==> config.mk <==
export PLATFORM = ihp-sg13g2
export DESIGN_NAME = id_ex_pipe
export DESIGN_NICKNAME = d
export VERILOG_FILES = /design/src/rtl/id_ex_pipe.sv
export SDC_FILE = /design/constraint.sdc
export NUM_CORES = 1
export LEC_CHECK = 0
export ABC_CLOCK_PERIOD_IN_PS = 1600
export BUFFER_PORTS_ARGS = -buffer_cell sg13g2_buf_4
export CORE_MARGIN = 17
export CORE_UTILIZATION = 54
export DETAILED_ROUTE_END_ITERATION = 8
export GPL_TIMING_DRIVEN = 0
export MAX_ROUTING_LAYER = Metal4
export PLACE_DENSITY = 0.8
export SLEW_MARGIN = 20
export SYNTH_ARGS = -nofsm -noshare
export SYNTH_HDL_FRONTEND = slang
export SYNTH_SLANG_ARGS = --single-unit
==> constraint.sdc <==
create_clock -name clk -period 1.6 [get_ports clk]
set_clock_uncertainty 0.15 [all_clocks]
set_input_delay 0.08 -clock clk [delete_from_list [all_inputs] [get_ports clk]]
set_output_delay 0.08 -clock clk [all_outputs]
set_load 0.05 [all_outputs]
==> src/rtl/id_ex_pipe.sv <==
// id_ex_pipe: ID/EX pipeline register for the 5-stage RISC-V core.
// Captures the decoded control bundle, operands, immediate and register
// indices into EX. It detects load-use hazards against the EX instruction,
// and it honours EX flush (taken branch/jump) and a downstream MEM stall.
// Optional build macro: ID_EX_PERF_CNT_EN adds saturating bubble/flush counters.
module id_ex_pipe #(
    parameter int unsigned XLEN  = 32,
    parameter int unsigned CNT_W = 32
) (
    input  logic            clk,
    input  logic            rst,
    input  logic            id_valid,
    input  logic [XLEN-1:0] id_pc,
    input  logic [XLEN-1:0] id_imm,
    input  logic [XLEN-1:0] id_rs1_data,
    input  logic [XLEN-1:0] id_rs2_data,
    input  logic [4:0]      id_rs1,
    input  logic [4:0]      id_rs2,
    input  logic [4:0]      id_rd,
    input  logic            id_use_rs1,
    input  logic            id_use_rs2,
    input  logic [15:0]     id_ctrl,
    input  logic            ex_flush,
    input  logic            mem_stall,
    output logic            ban,
    output logic            if_id_stall,
    output logic            ex_valid,
    output logic [XLEN-1:0] ex_pc,
    output logic [XLEN-1:0] ex_imm,
    output logic [XLEN-1:0] ex_rs1_data,
    output logic [XLEN-1:0] ex_rs2_data,
    output logic [4:0]      ex_rs1,
    output logic [4:0]      ex_rs2,
    output logic [4:0]      ex_rd,
    output logic [15:0]     ex_ctrl
`ifdef ID_EX_PERF_CNT_EN
    ,
    output logic [CNT_W-1:0] bubble_cnt,
    output logic [CNT_W-1:0] flush_cnt
`endif
);

    // Bit positions inside the control bundle:
    // {Branch[2:0], ALUBSrc[1:0], ALUctr[3:0], MemOp[2:0], RegWr, MemtoReg, ALUASrc, MemWr}
    localparam int unsigned CTRL_REGWR    = 3;
    localparam int unsigned CTRL_MEMTOREG = 2;

    // Elaboration-time parameter sanity checks.
    if (XLEN < 1) begin : g_bad_xlen
        $error("id_ex_pipe: XLEN must be at least 1");
    end
    if (CNT_W < 1) begin : g_bad_cnt_w
        $error("id_ex_pipe: CNT_W must be at least 1");
    end

    // What the EX register bank does on the next edge (reset handled separately).
    typedef enum logic [1:0] {
        UPD_FLUSH,
        UPD_HOLD,
        UPD_BUBBLE,
        UPD_CAPTURE
    } upd_e;

    logic ex_is_load;
    logic rs1_hit;
    logic rs2_hit;
    logic load_use;
    upd_e upd;

    // Load-use hazard: EX holds a load into a nonzero register that ID reads.
    always_comb begin
        ex_is_load = ex_valid && ex_ctrl[CTRL_REGWR] && ex_ctrl[CTRL_MEMTOREG];
        rs1_hit    = id_use_rs1 && (id_rs1 == ex_rd);
        rs2_hit    = id_use_rs2 && (id_rs2 == ex_rd);
        load_use   = ex_is_load && (ex_rd != '0) && id_valid && (rs1_hit || rs2_hit);
    end

    // Back-pressure to the decoder and the IF/ID register.
    always_comb begin
        ban         = load_use || ex_flush;
        if_id_stall = (load_use || mem_stall) && !ex_flush;
    end

    // Priority selection of the register update: flush > stall hold > bubble > capture.
    always_comb begin
        upd = UPD_CAPTURE;
        if (ex_flush) begin
            upd = UPD_FLUSH;
        end else if (mem_stall) begin
            upd = UPD_HOLD;
        end else if (load_use) begin
            upd = UPD_BUBBLE;
        end
    end

    // ID/EX register bank; bubbles zero every field so nothing downstream acts on them.
    always_ff @(posedge clk) begin
        if (rst) begin
            ex_valid    <= 1'b0;
            ex_pc       <= '0;
            ex_imm      <= '0;
            ex_rs1_data <= '0;
            ex_rs2_data <= '0;
            ex_rs1      <= '0;
            ex_rs2      <= '0;
            ex_rd       <= '0;
            ex_ctrl     <= '0;
        end else begin
            unique case (upd)
                UPD_FLUSH, UPD_BUBBLE: begin
                    ex_valid    <= 1'b0;
                    ex_pc       <= '0;
                    ex_imm      <= '0;
                    ex_rs1_data <= '0;
                    ex_rs2_data <= '0;
                    ex_rs1      <= '0;
                    ex_rs2      <= '0;
                    ex_rd       <= '0;
                    ex_ctrl     <= '0;
                end
                UPD_HOLD: begin
                    ex_valid    <= ex_valid;
                    ex_pc       <= ex_pc;
                    ex_imm      <= ex_imm;
                    ex_rs1_data <= ex_rs1_data;
                    ex_rs2_data <= ex_rs2_data;
                    ex_rs1      <= ex_rs1;
                    ex_rs2      <= ex_rs2;
                    ex_rd       <= ex_rd;
                    ex_ctrl     <= ex_ctrl;
                end
                UPD_CAPTURE: begin
                    ex_valid    <= id_valid;
                    ex_pc       <= id_pc;
                    ex_imm      <= id_imm;
                    ex_rs1_data <= id_rs1_data;
                    ex_rs2_data <= id_rs2_data;
                    ex_rs1      <= id_rs1;
                    ex_rs2      <= id_rs2;
                    ex_rd       <= id_rd;
                    ex_ctrl     <= id_valid ? id_ctrl : '0;
                end
                default: begin
                    ex_valid <= 1'b0;
                    ex_ctrl  <= '0;
                end
            endcase
        end
    end

`ifdef ID_EX_PERF_CNT_EN
    // Saturating performance counters; a held (mem_stall) edge never counts.
    always_ff @(posedge clk) begin
        if (rst) begin
            bubble_cnt <= '0;
            flush_cnt  <= '0;
        end else begin
            if ((upd == UPD_BUBBLE) && (bubble_cnt != '1)) begin
                bubble_cnt <= bubble_cnt + 1'b1;
            end
            if ((upd == UPD_FLUSH) && (flush_cnt != '1)) begin
                flush_cnt <= flush_cnt + 1'b1;
            end
        end
    end
`endif

endmodule
# Word level (Yosys, flattened, before mapping)
# Index checks and enable logic that the tools add are counted.
[op_classes] n_eq_ne=5 mux=13 n_reduce_logical=15
[ops] operator="32-bit case mux with 2 select lines" n=4
[ops] operator="16-bit case mux with 2 select lines" n=1
[ops] operator="5-bit case mux with 2 select lines" n=3
[ops] operator="16-bit two-way mux" n=1
[ops] operator="5-bit == test" n=2
[ops] operator="1-bit logical AND" n=8
[ops] operator="5-bit nonzero test" n=1
[ops] operator="2-bit == test, second input constant" n=2
[ops] operator="2-bit two-way mux" n=2
[ops] operator="1-bit logical OR" n=3
[ops] operator="2-bit by 1-bit == test with 1-bit output, second input constant" n=1
[ops] operator="2-bit zero test" n=1
[ops] operator="1-bit case mux with 2 select lines" n=1
[ops] operator="2-bit OR reduction" n=1
[ops] operator="1-bit zero test" n=1
[ops] operator="1-bit two-way mux" n=1
[word_totals] register_bits=160 inputBits=166 wordCells=42

# Depth between registers and ports, before layout
# Gate-level depths: netlist of the first run.
[logic_depth] word_depth=11 mapped_depth=8 mapped_depth_nobuf=4

# Worst setup path before layout of the first run
# Ideal clock, no wire load.
[synth_path] path_kind="register to output" from="register ex_rd[1]" to="output port if_id_stall" arrival_time_ps=1366 setup_slack_ps=4 path_stages_with_launch=7 path_buffers=2 path_cell_list="dfrbpq_1 > xor2_1 > nor4_2 > buf_8 > buf_8 > a22oi_1 > o21ai_1"
[synth_via] elab_chain_cells=6
[synth_rtl] item="from (decl)" line_no="34" rtl="output logic [4:0] ex_rd,"
[synth_rtl] item="from (signal assigned)" line_no="129" rtl="ex_rd <= ex_rd;"
[synth_rtl] item="from (signal assigned)" line_no="140" rtl="ex_rd <= id_rd;"
[synth_rtl] item="5-bit == test, or another cell as far along" line_no="73" rtl="rs1_hit = id_use_rs1 && (id_rs1 == ex_rd);"
[synth_rtl] item="1-bit logical AND (on tied branches)" line_no="73, 74, 75"
[synth_rtl] item="1-bit logical OR or 1-bit logical AND (tied branches)" line_no="75" rtl="load_use = ex_is_load && (ex_rd != '0) && id_valid && (rs1_hit || rs2_hit);"
[synth_rtl] item="1-bit logical AND (*)" line_no="75"
[synth_rtl] item="1-bit logical OR (*)" line_no="81" rtl="if_id_stall = (load_use || mem_stall) && !ex_flush;"
[synth_rtl] item="1-bit logical AND (*)" line_no="81"
[synth_rtl] item="to (decl)" line_no="26" rtl="output logic if_id_stall,"
# Mark *: on every way between the ends. The rest lies on a longest branch, timed or not.

# Worst setup path after layout of the first run
[layout_path] from="register ex_rd[3]" to="output port ban"
[layout_via] elab_chain_cells=5
[layout_rtl] item="5-bit == test, or another cell as far along" line_no="73"
[layout_rtl] item="1-bit logical AND (on tied branches)" line_no="73, 74, 75"
[layout_rtl] item="1-bit logical OR or 1-bit logical AND (tied branches)" line_no="75"
[layout_rtl] item="1-bit logical AND (*)" line_no="75"
[layout_rtl] item="1-bit logical OR (*)" line_no="80" rtl="ban = load_use || ex_flush;"
[layout_rtl] item="to (decl)" line_no="25" rtl="output logic ban,"
# Marks and branches as above.

==> impl_metrics.env, run 1 <==
export IMPL_violations="max-fanout violations, negative setup slack"
export IMPL_nets=2163
export IMPL_firstDrtPassIters=5
export IMPL_yosys_area_top_type="dfrbpq_1"
export IMPL_netlist_area_um2=18200
export IMPL_maxCapViolations=0
export IMPL_drtIter0Drc=1076
export IMPL_yosys_top_cells_area="dfrbpq_1 43%, a221oi_1 13%, a22oi_1 9.6%"
export IMPL_synth_top_area_share_pct=43.0
export IMPL_fmax_mhz=577
export IMPL_cts_tree="done"
export IMPL_avgSynthCellArea_um2=16.1
export IMPL_final_cells=1995
export IMPL_crit_path_cell_trace="xor2_1 -> nor4_2 -> buf_8 -> buf_16 -> buf_16 -> a22oi_1 -> o21ai_1 -> buf_4"
export IMPL_critPathMaxFanout=5
export IMPL_cts_made_buffers=49
export IMPL_placed_cells=1761
export IMPL_rows=48
export IMPL_slowest_delay_ns=0.21
export IMPL_cts_num_sinks=160
export IMPL_grt_pass1_vias=12600
export IMPL_cp_top_family="buffers and inverters"
export IMPL_die_area_um2=47400
export IMPL_io_pins=328
export IMPL_ys_flop_type="dfrbpq_1"
export IMPL_grt_pass1_wl_um=96900
export IMPL_status="finished, violations left"
export IMPL_final_min_clock_period_ns=1.73
export IMPL_wl_per_cell_um=33.2
export IMPL_end_kind="primary output"
export IMPL_synth_distinct_cells=23
export IMPL_crit_top_cell="buf_16"
export IMPL_critPathRequiredTime_ns=1.37
export IMPL_cts_htree_levels=5
export IMPL_drive_gt1_share_pct=27.7
export IMPL_grt_ovfl_total=0
export IMPL_maxSlewViolCount=0
export IMPL_die_w_um=218
export IMPL_syn2layout_area_growth_pct=65.4
export IMPL_fin_crit_sh_pct=108
export IMPL_ys_ff_latch=160
export IMPL_crit_type="reg -> out"
export IMPL_multi_input_area_um2=8540
export IMPL_drc=0
export IMPL_worstPathArrival_ns=1.50
export IMPL_syn_inst=1135
export IMPL_rsz0062_at_grt="yes"
export IMPL_seq_area_um2=7850
export IMPL_taps=0
export IMPL_final_antenna_net_count=0
export IMPL_slowest_stage="dfrbpq_2"
export IMPL_core_area_um2=33300
export IMPL_power_density_nw_per_um2=409
export IMPL_ys_warn_count=1
export IMPL_via_per_inst=6.59
export IMPL_ir_drop_uv=10000
export IMPL_crit_buf_inv=4
export IMPL_pre_cts_ws_ns=-0.568
export IMPL_slew_limit_headroom_pct=87.7
export IMPL_clock_path_buffers=3
export IMPL_tightest_slew_ns=0.308
export IMPL_grt_max_degree=17
export IMPL_port_buffers=326
export IMPL_drv_fanout=1
export IMPL_p_leak_nw=562
export IMPL_yosysSeqAreaShare_pct=43.0
export IMPL_antennaDiodeCount=0
export IMPL_routed_wl_um=66200
export IMPL_holdCritPathClass="in -> reg"
export IMPL_cts_root_buffer="buf_8"
export IMPL_fillers=904
export IMPL_fp_dieH_um=218
export IMPL_antenna_found_initial=0
export IMPL_clk_pin_slew_worst_paths_ns=0.03
export IMPL_worst_slack_ns=-0.134
export IMPL_clk_latency_ns=0.38
export IMPL_start_util_pct=54.8
export IMPL_gp_congestion=0.714
export IMPL_post_dp_hpwl_um=44000
export IMPL_setup_viol=3
export IMPL_num_vias=13100
export IMPL_hold_viol=0
export IMPL_startpoint_type="flip-flop"
export IMPL_ys_top_cells_by_count="161 x a22oi_1, 161 x nand2b_1, 160 x a221oi_1, 160 x dfrbpq_1, 146 x and2_1"
export IMPL_grt_use_total_pct=24.6
-- state kept, by name (all words and copies together) (netlist names) --
signal       count
ex_rs1           5
ex_pc           32
ex_ctrl         16
ex_rs2           5
ex_rd            5
ex_imm          32
ex_rs1_data     32
ex_rs2_data     32
ex_valid         1
-- worst min-delay path, cell delays in order --
cell and delay (ns):
buf_4 0.06, and2_1 0.10, buf_8 0.10, buf_1 0.09
a221oi_1 0.07, nand2b_1 0.07
-- cell families after synthesis --
group / after synthesis / synth area share [%]
buf+inv: 150 / 10.2
flops: 160 / 43.0
xor+xnor: 10 / 0.796
compound gates: 324 / 22.5
other cells: 1 / 0.0398
simple gates: 490 / 23.5
-- layer usage --
metal / routed length (um) / GRT usage [%] / part of all wire, % / vias to the layer above
Metal1: - / - / - / 5888
Metal2: 32100 / 46.5 / 48 / 6126
Metal3: 25800 / 24.0 / 39 / 1125
Metal4: 8340 / 3.34 / 13 / 0
Metal5: 0 / - / 0 / -
-- metrics by stage --
step	area [um2]	power, mW	setup TNS, ns	util [%]	hold slack (ns)
6_report	30200	12.4	-0.275	90.7	0.101
5_1_grt	30200	12.6	-1.69	90.7	0.0972
4_1_cts	29800	12.2	-2.64	89.4	0.0834
3_5_place_dp	25200	7.59	-40.72	75.6	0.156
3_3_place_gp	24100	7.47	0	72.5	0.151
2_1_floorplan	19400	6.76	0	-	0.0844
-- worst paths after layout --
path	to	cells after the start	start	slack, ns
max	ban	8	ex_rd[3]	-0.13
min	ex_pc[15]	6	id_use_rs1	0.10
max reg2reg	ex_imm[8]	10	ex_rd[3]	-0.03
min reg2reg	ex_rs2_data[4]	2	ex_rs2_data[4]	0.19
-- placed cells by master, fill, tap and decap left out, drive strengths merged --
cell type / synthesis / layout
buf: 148 / 687
dlygate4sd3: 0 / 162
a22oi: 161 / 161
nand2b: 161 / 161
a221oi: 160 / 160
tiehi: 1 / 160
dfrbpq: 160 / 160
and2: 146 / 146
nand2: 145 / 145
nand3: 16 / 16
and3: 16 / 16
xor2: 8 / 8
o21ai: 3 / 3
nor4: 2 / 2
xnor2: 2 / 2
inv: 2 / 2
nor3: 2 / 2
or4: 1 / 1
and4: 1 / 1
-- report_power, final --
group	switching, mW	total, mW	internal (mW)
sequential	0.109	5.81	5.70
clock	1.40	4.36	2.97
combinational	1.17	2.18	1.01
-- final cells by class --
| class | instances | share of cell area (%) |
|---|---|---|
| repair buffers | 654 | 30.6 |
| multi-input cells | 824 | 28.3 |
| plain buffers | 146 | 6.21 |
| tie cells | 160 | 3.85 |
| flip-flops and latches | 160 | 26.0 |
| clock buffers | 49 | 4.98 |
| inverters | 2 | 0.0361 |
-- timing repair --
action | in CTS | in global routing
hold buffers | 162 | 0
pin swaps | 11 | 20
endpoints found under the setup margin | 136 | 139
hold endpoints to repair | 160 | 0
resized for setup | 58 | 73
setup buffers | 18 | 8
(Power assumes the default switching activity.)
==> run 2, diff against run 1 <==
--- a/config.mk
+++ b/config.mk
@@ -12,8 +12,7 @@
 export DETAILED_ROUTE_END_ITERATION = 8
 export GPL_TIMING_DRIVEN = 0
 export MAX_ROUTING_LAYER = Metal4
-export PLACE_DENSITY = 0.8
-export SLEW_MARGIN = 20
+export PLACE_DENSITY = 0.82
 export SYNTH_ARGS = -nofsm -noshare
 export SYNTH_HDL_FRONTEND = slang
 export SYNTH_SLANG_ARGS = --single-unit
==> run 2 against run 1 <==
  * The flow still finishes with violations (max-fanout violations, negative setup slack)
  * Non-clock buffer count shrank 3
  * Clock power is essentially flat
  * Utilization shrank 0.94 points
  * Critical path depth is the same
  * Hold slack lost 0.020 ns
  * Final area shrank 1.0%
  * Sequential power is essentially flat
  * Register-to-register slack gained 0.04 ns
  * Die area is the same
  * Via count shrank 0.88%
  * Global-route usage shrank 0.15 points
  * Power is essentially flat
  * Critical path type unchanged
  * Critical endpoint is now if_id_stall
  * Largest cell class unchanged
  * Largest power group unchanged
==> impl_metrics.env, run 2 (synthesis gave the netlist of run 1 again) <==
export IMPL_status="finished, violations left"
export IMPL_violations="max-fanout violations, negative setup slack"
export IMPL_drive_gt1_share_pct=27.4
export IMPL_die_w_um=218
export IMPL_slowest_stage="dfrbpq_2"
export IMPL_holdCritPathClass="in -> reg"
export IMPL_routed_wl_metal4_um=7740
export IMPL_cts_tree="done"
export IMPL_rrSetupSlack_ns=0.01
export IMPL_final_cell_mix="344 x buf_4, 162 x dlygate4sd3_1, 161 x a22oi_1, 161 x nand2b_1"
export IMPL_route_metal3_wl_um=26000
export IMPL_critPathRequiredTime_ns=1.37
export IMPL_final_min_clock_period_ns=1.70
export IMPL_hold_viol=0
export IMPL_maxSlewViolCount=0
export IMPL_grt_pass1_wl_um=96600
export IMPL_postLayoutCellArea_um2=29900
export IMPL_worstHoldStart="id_use_rs1"
export IMPL_antennaDiodeCount=0
export IMPL_grt_use_total_pct=24.4
export IMPL_grt_ovfl_total=0
export IMPL_drtIter0Drc=1082
export IMPL_final_antenna_net_count=0
export IMPL_crit_top_cell="buf_16"
export IMPL_whs_path_depth=6
export IMPL_crit_type="reg -> out"
export IMPL_rr_startpoint="ex_rd[1]"
export IMPL_tightest_slew_ns=0.314
export IMPL_clk_latency_ns=0.36
export IMPL_routed_wl_um=64800
export IMPL_r2r_end="ex_rs1_data[28]"
export IMPL_post_route_util_pct=89.8
export IMPL_slew_limit_headroom_pct=87.5
export IMPL_power_density_nw_per_um2=413
export IMPL_port_buffers=326
export IMPL_io_pins=328
export IMPL_fin_crit_sh_pct=107
export IMPL_core_area_um2=33300
export IMPL_grt_max_degree=17
export IMPL_taps=0
export IMPL_cts_root_buffer="buf_8"
export IMPL_rsz0062_at_grt="yes"
export IMPL_wl_metal2_um=31000
export IMPL_worstPathArrival_ns=1.47
export IMPL_firstDrtPassIters=5
export IMPL_hold_end="ex_pc[14]"
export IMPL_setup_viol=2
export IMPL_startpoint_type="flip-flop"
export IMPL_crit_buf_inv=4
export IMPL_layout_commonest_cell="buf_4"
export IMPL_num_vias=13000
export IMPL_rows=48
export IMPL_slowest_delay_ns=0.21
export IMPL_maxCapViolations=0
export IMPL_nets=2160
export IMPL_crit_path_cell_trace="xor2_1 -> nor4_2 -> buf_8 -> buf_16 -> buf_16 -> a22oi_1 -> o21ai_1 -> buf_4"
export IMPL_worst_slack_ns=-0.104
export IMPL_start_util_pct=54.8
export IMPL_die_area_um2=47400
export IMPL_drv_fanout=1
export IMPL_via_per_inst=6.54
export IMPL_cp_top_family="buffers and inverters"
export IMPL_cts_made_buffers=49
export IMPL_antenna_found_initial=0
export IMPL_place_area_um2=25200
export IMPL_gp_congestion=0.729
export IMPL_clk_pin_slew_worst_paths_ns=0.03
export IMPL_p_leak_nw=577
export IMPL_fmax_mhz=587
export IMPL_grt_pass1_vias=12600
export IMPL_reg2reg_depth=10
export IMPL_wl_per_cell_um=32.5
export IMPL_drc=0
export IMPL_post_dp_hpwl_um=43700
export IMPL_end_kind="primary output"
export IMPL_ir_drop_uv=13500
export IMPL_syn2layout_area_growth_pct=63.7
export IMPL_setup_tns_ns=-0.206
export IMPL_fp_dieH_um=218
export IMPL_cts_htree_levels=5
export IMPL_clock_path_buffers=3
export IMPL_cts_num_sinks=160
export IMPL_critPathMaxFanout=4
-- run 2: cell count changes in the layout (fill, tap and decap cells not counted) --
cell,change
dfrbpq_1,-1
nand2b_2,-1
buf_2,+8
buf_4,-4
nand2b_1,+1
buf_1,+3
buf_16,-5
buf_8,-5
dfrbpq_2,+1
-- run 2: how the worst max path moves through the flow --
stage	start	end	cells past startpoint
floorplan	ex_rd[1]	if_id_stall	6
global placement	ex_rd[4]	if_id_stall	7
detailed placement	ex_rd[0]	ex_imm[20]	10
CTS	ex_rd[3]	if_id_stall	9
global route	ex_rd[0]	if_id_stall	8
finish	ex_rd[1]	if_id_stall	8
-- run 2: stage by stage --
step / power, mW / instances / hold slack, ns / setup WS, ns
finish: 12.3 / 1992 / 0.0815 / -0.104
global route: 12.6 / 1992 / 0.0593 / -0.154
CTS: 12.2 / 1990 / 0.0808 / -0.126
detailed placement: 7.59 / 1761 / 0.157 / -0.611
global placement: 7.47 / 1620 / 0.151 / 0.219
floorplan: 6.76 / 1294 / 0.0844 / 0.00386
-- run 2: cell type report --
cell class	count	area, um2
Tie cell	160	1160
Timing Repair Buffer	649	8890
Multi-Input combinational cell	824	8530
Buffer	148	1920
Sequential cell	160	7850
Clock buffer	49	1500
Fill cell	918	3400
Inverter	2	10.9
-- run 2: routing by layer --
metal	share of wire [%]	track usage, %
Metal2	48	46.1
Metal3	40	24.5
Metal4	12	2.62
Metal5	0	-
-- run 2: report_power, final --
part	internal, mW	switching [mW]
logic	0.988	1.16
clock network	2.97	1.42
registers	5.70	0.107
total	9.65	2.69
-- run 2: repair_timing --
action | 4_1_cts | 5_1_grt
setup endpoints to repair | 136 | 135
resized for setup | 59 | 36
hold endpoints to repair | 160 | 0
hold buffers | 162 | 0
setup buffers | 18 | 3
pin swaps | 10 | 10
-- run 2: worst register-to-register path, stage by stage, from the launching register on --
cell,delay [ns]
dfrbpq_2,0.21
xor2_1,0.11
nor4_2,0.19
buf_8,0.12
buf_16,0.07
buf_16,0.06
buf_4,0.13
buf_8,0.10
buf_4,0.11
a221oi_1,0.11
nand2b_1,0.13
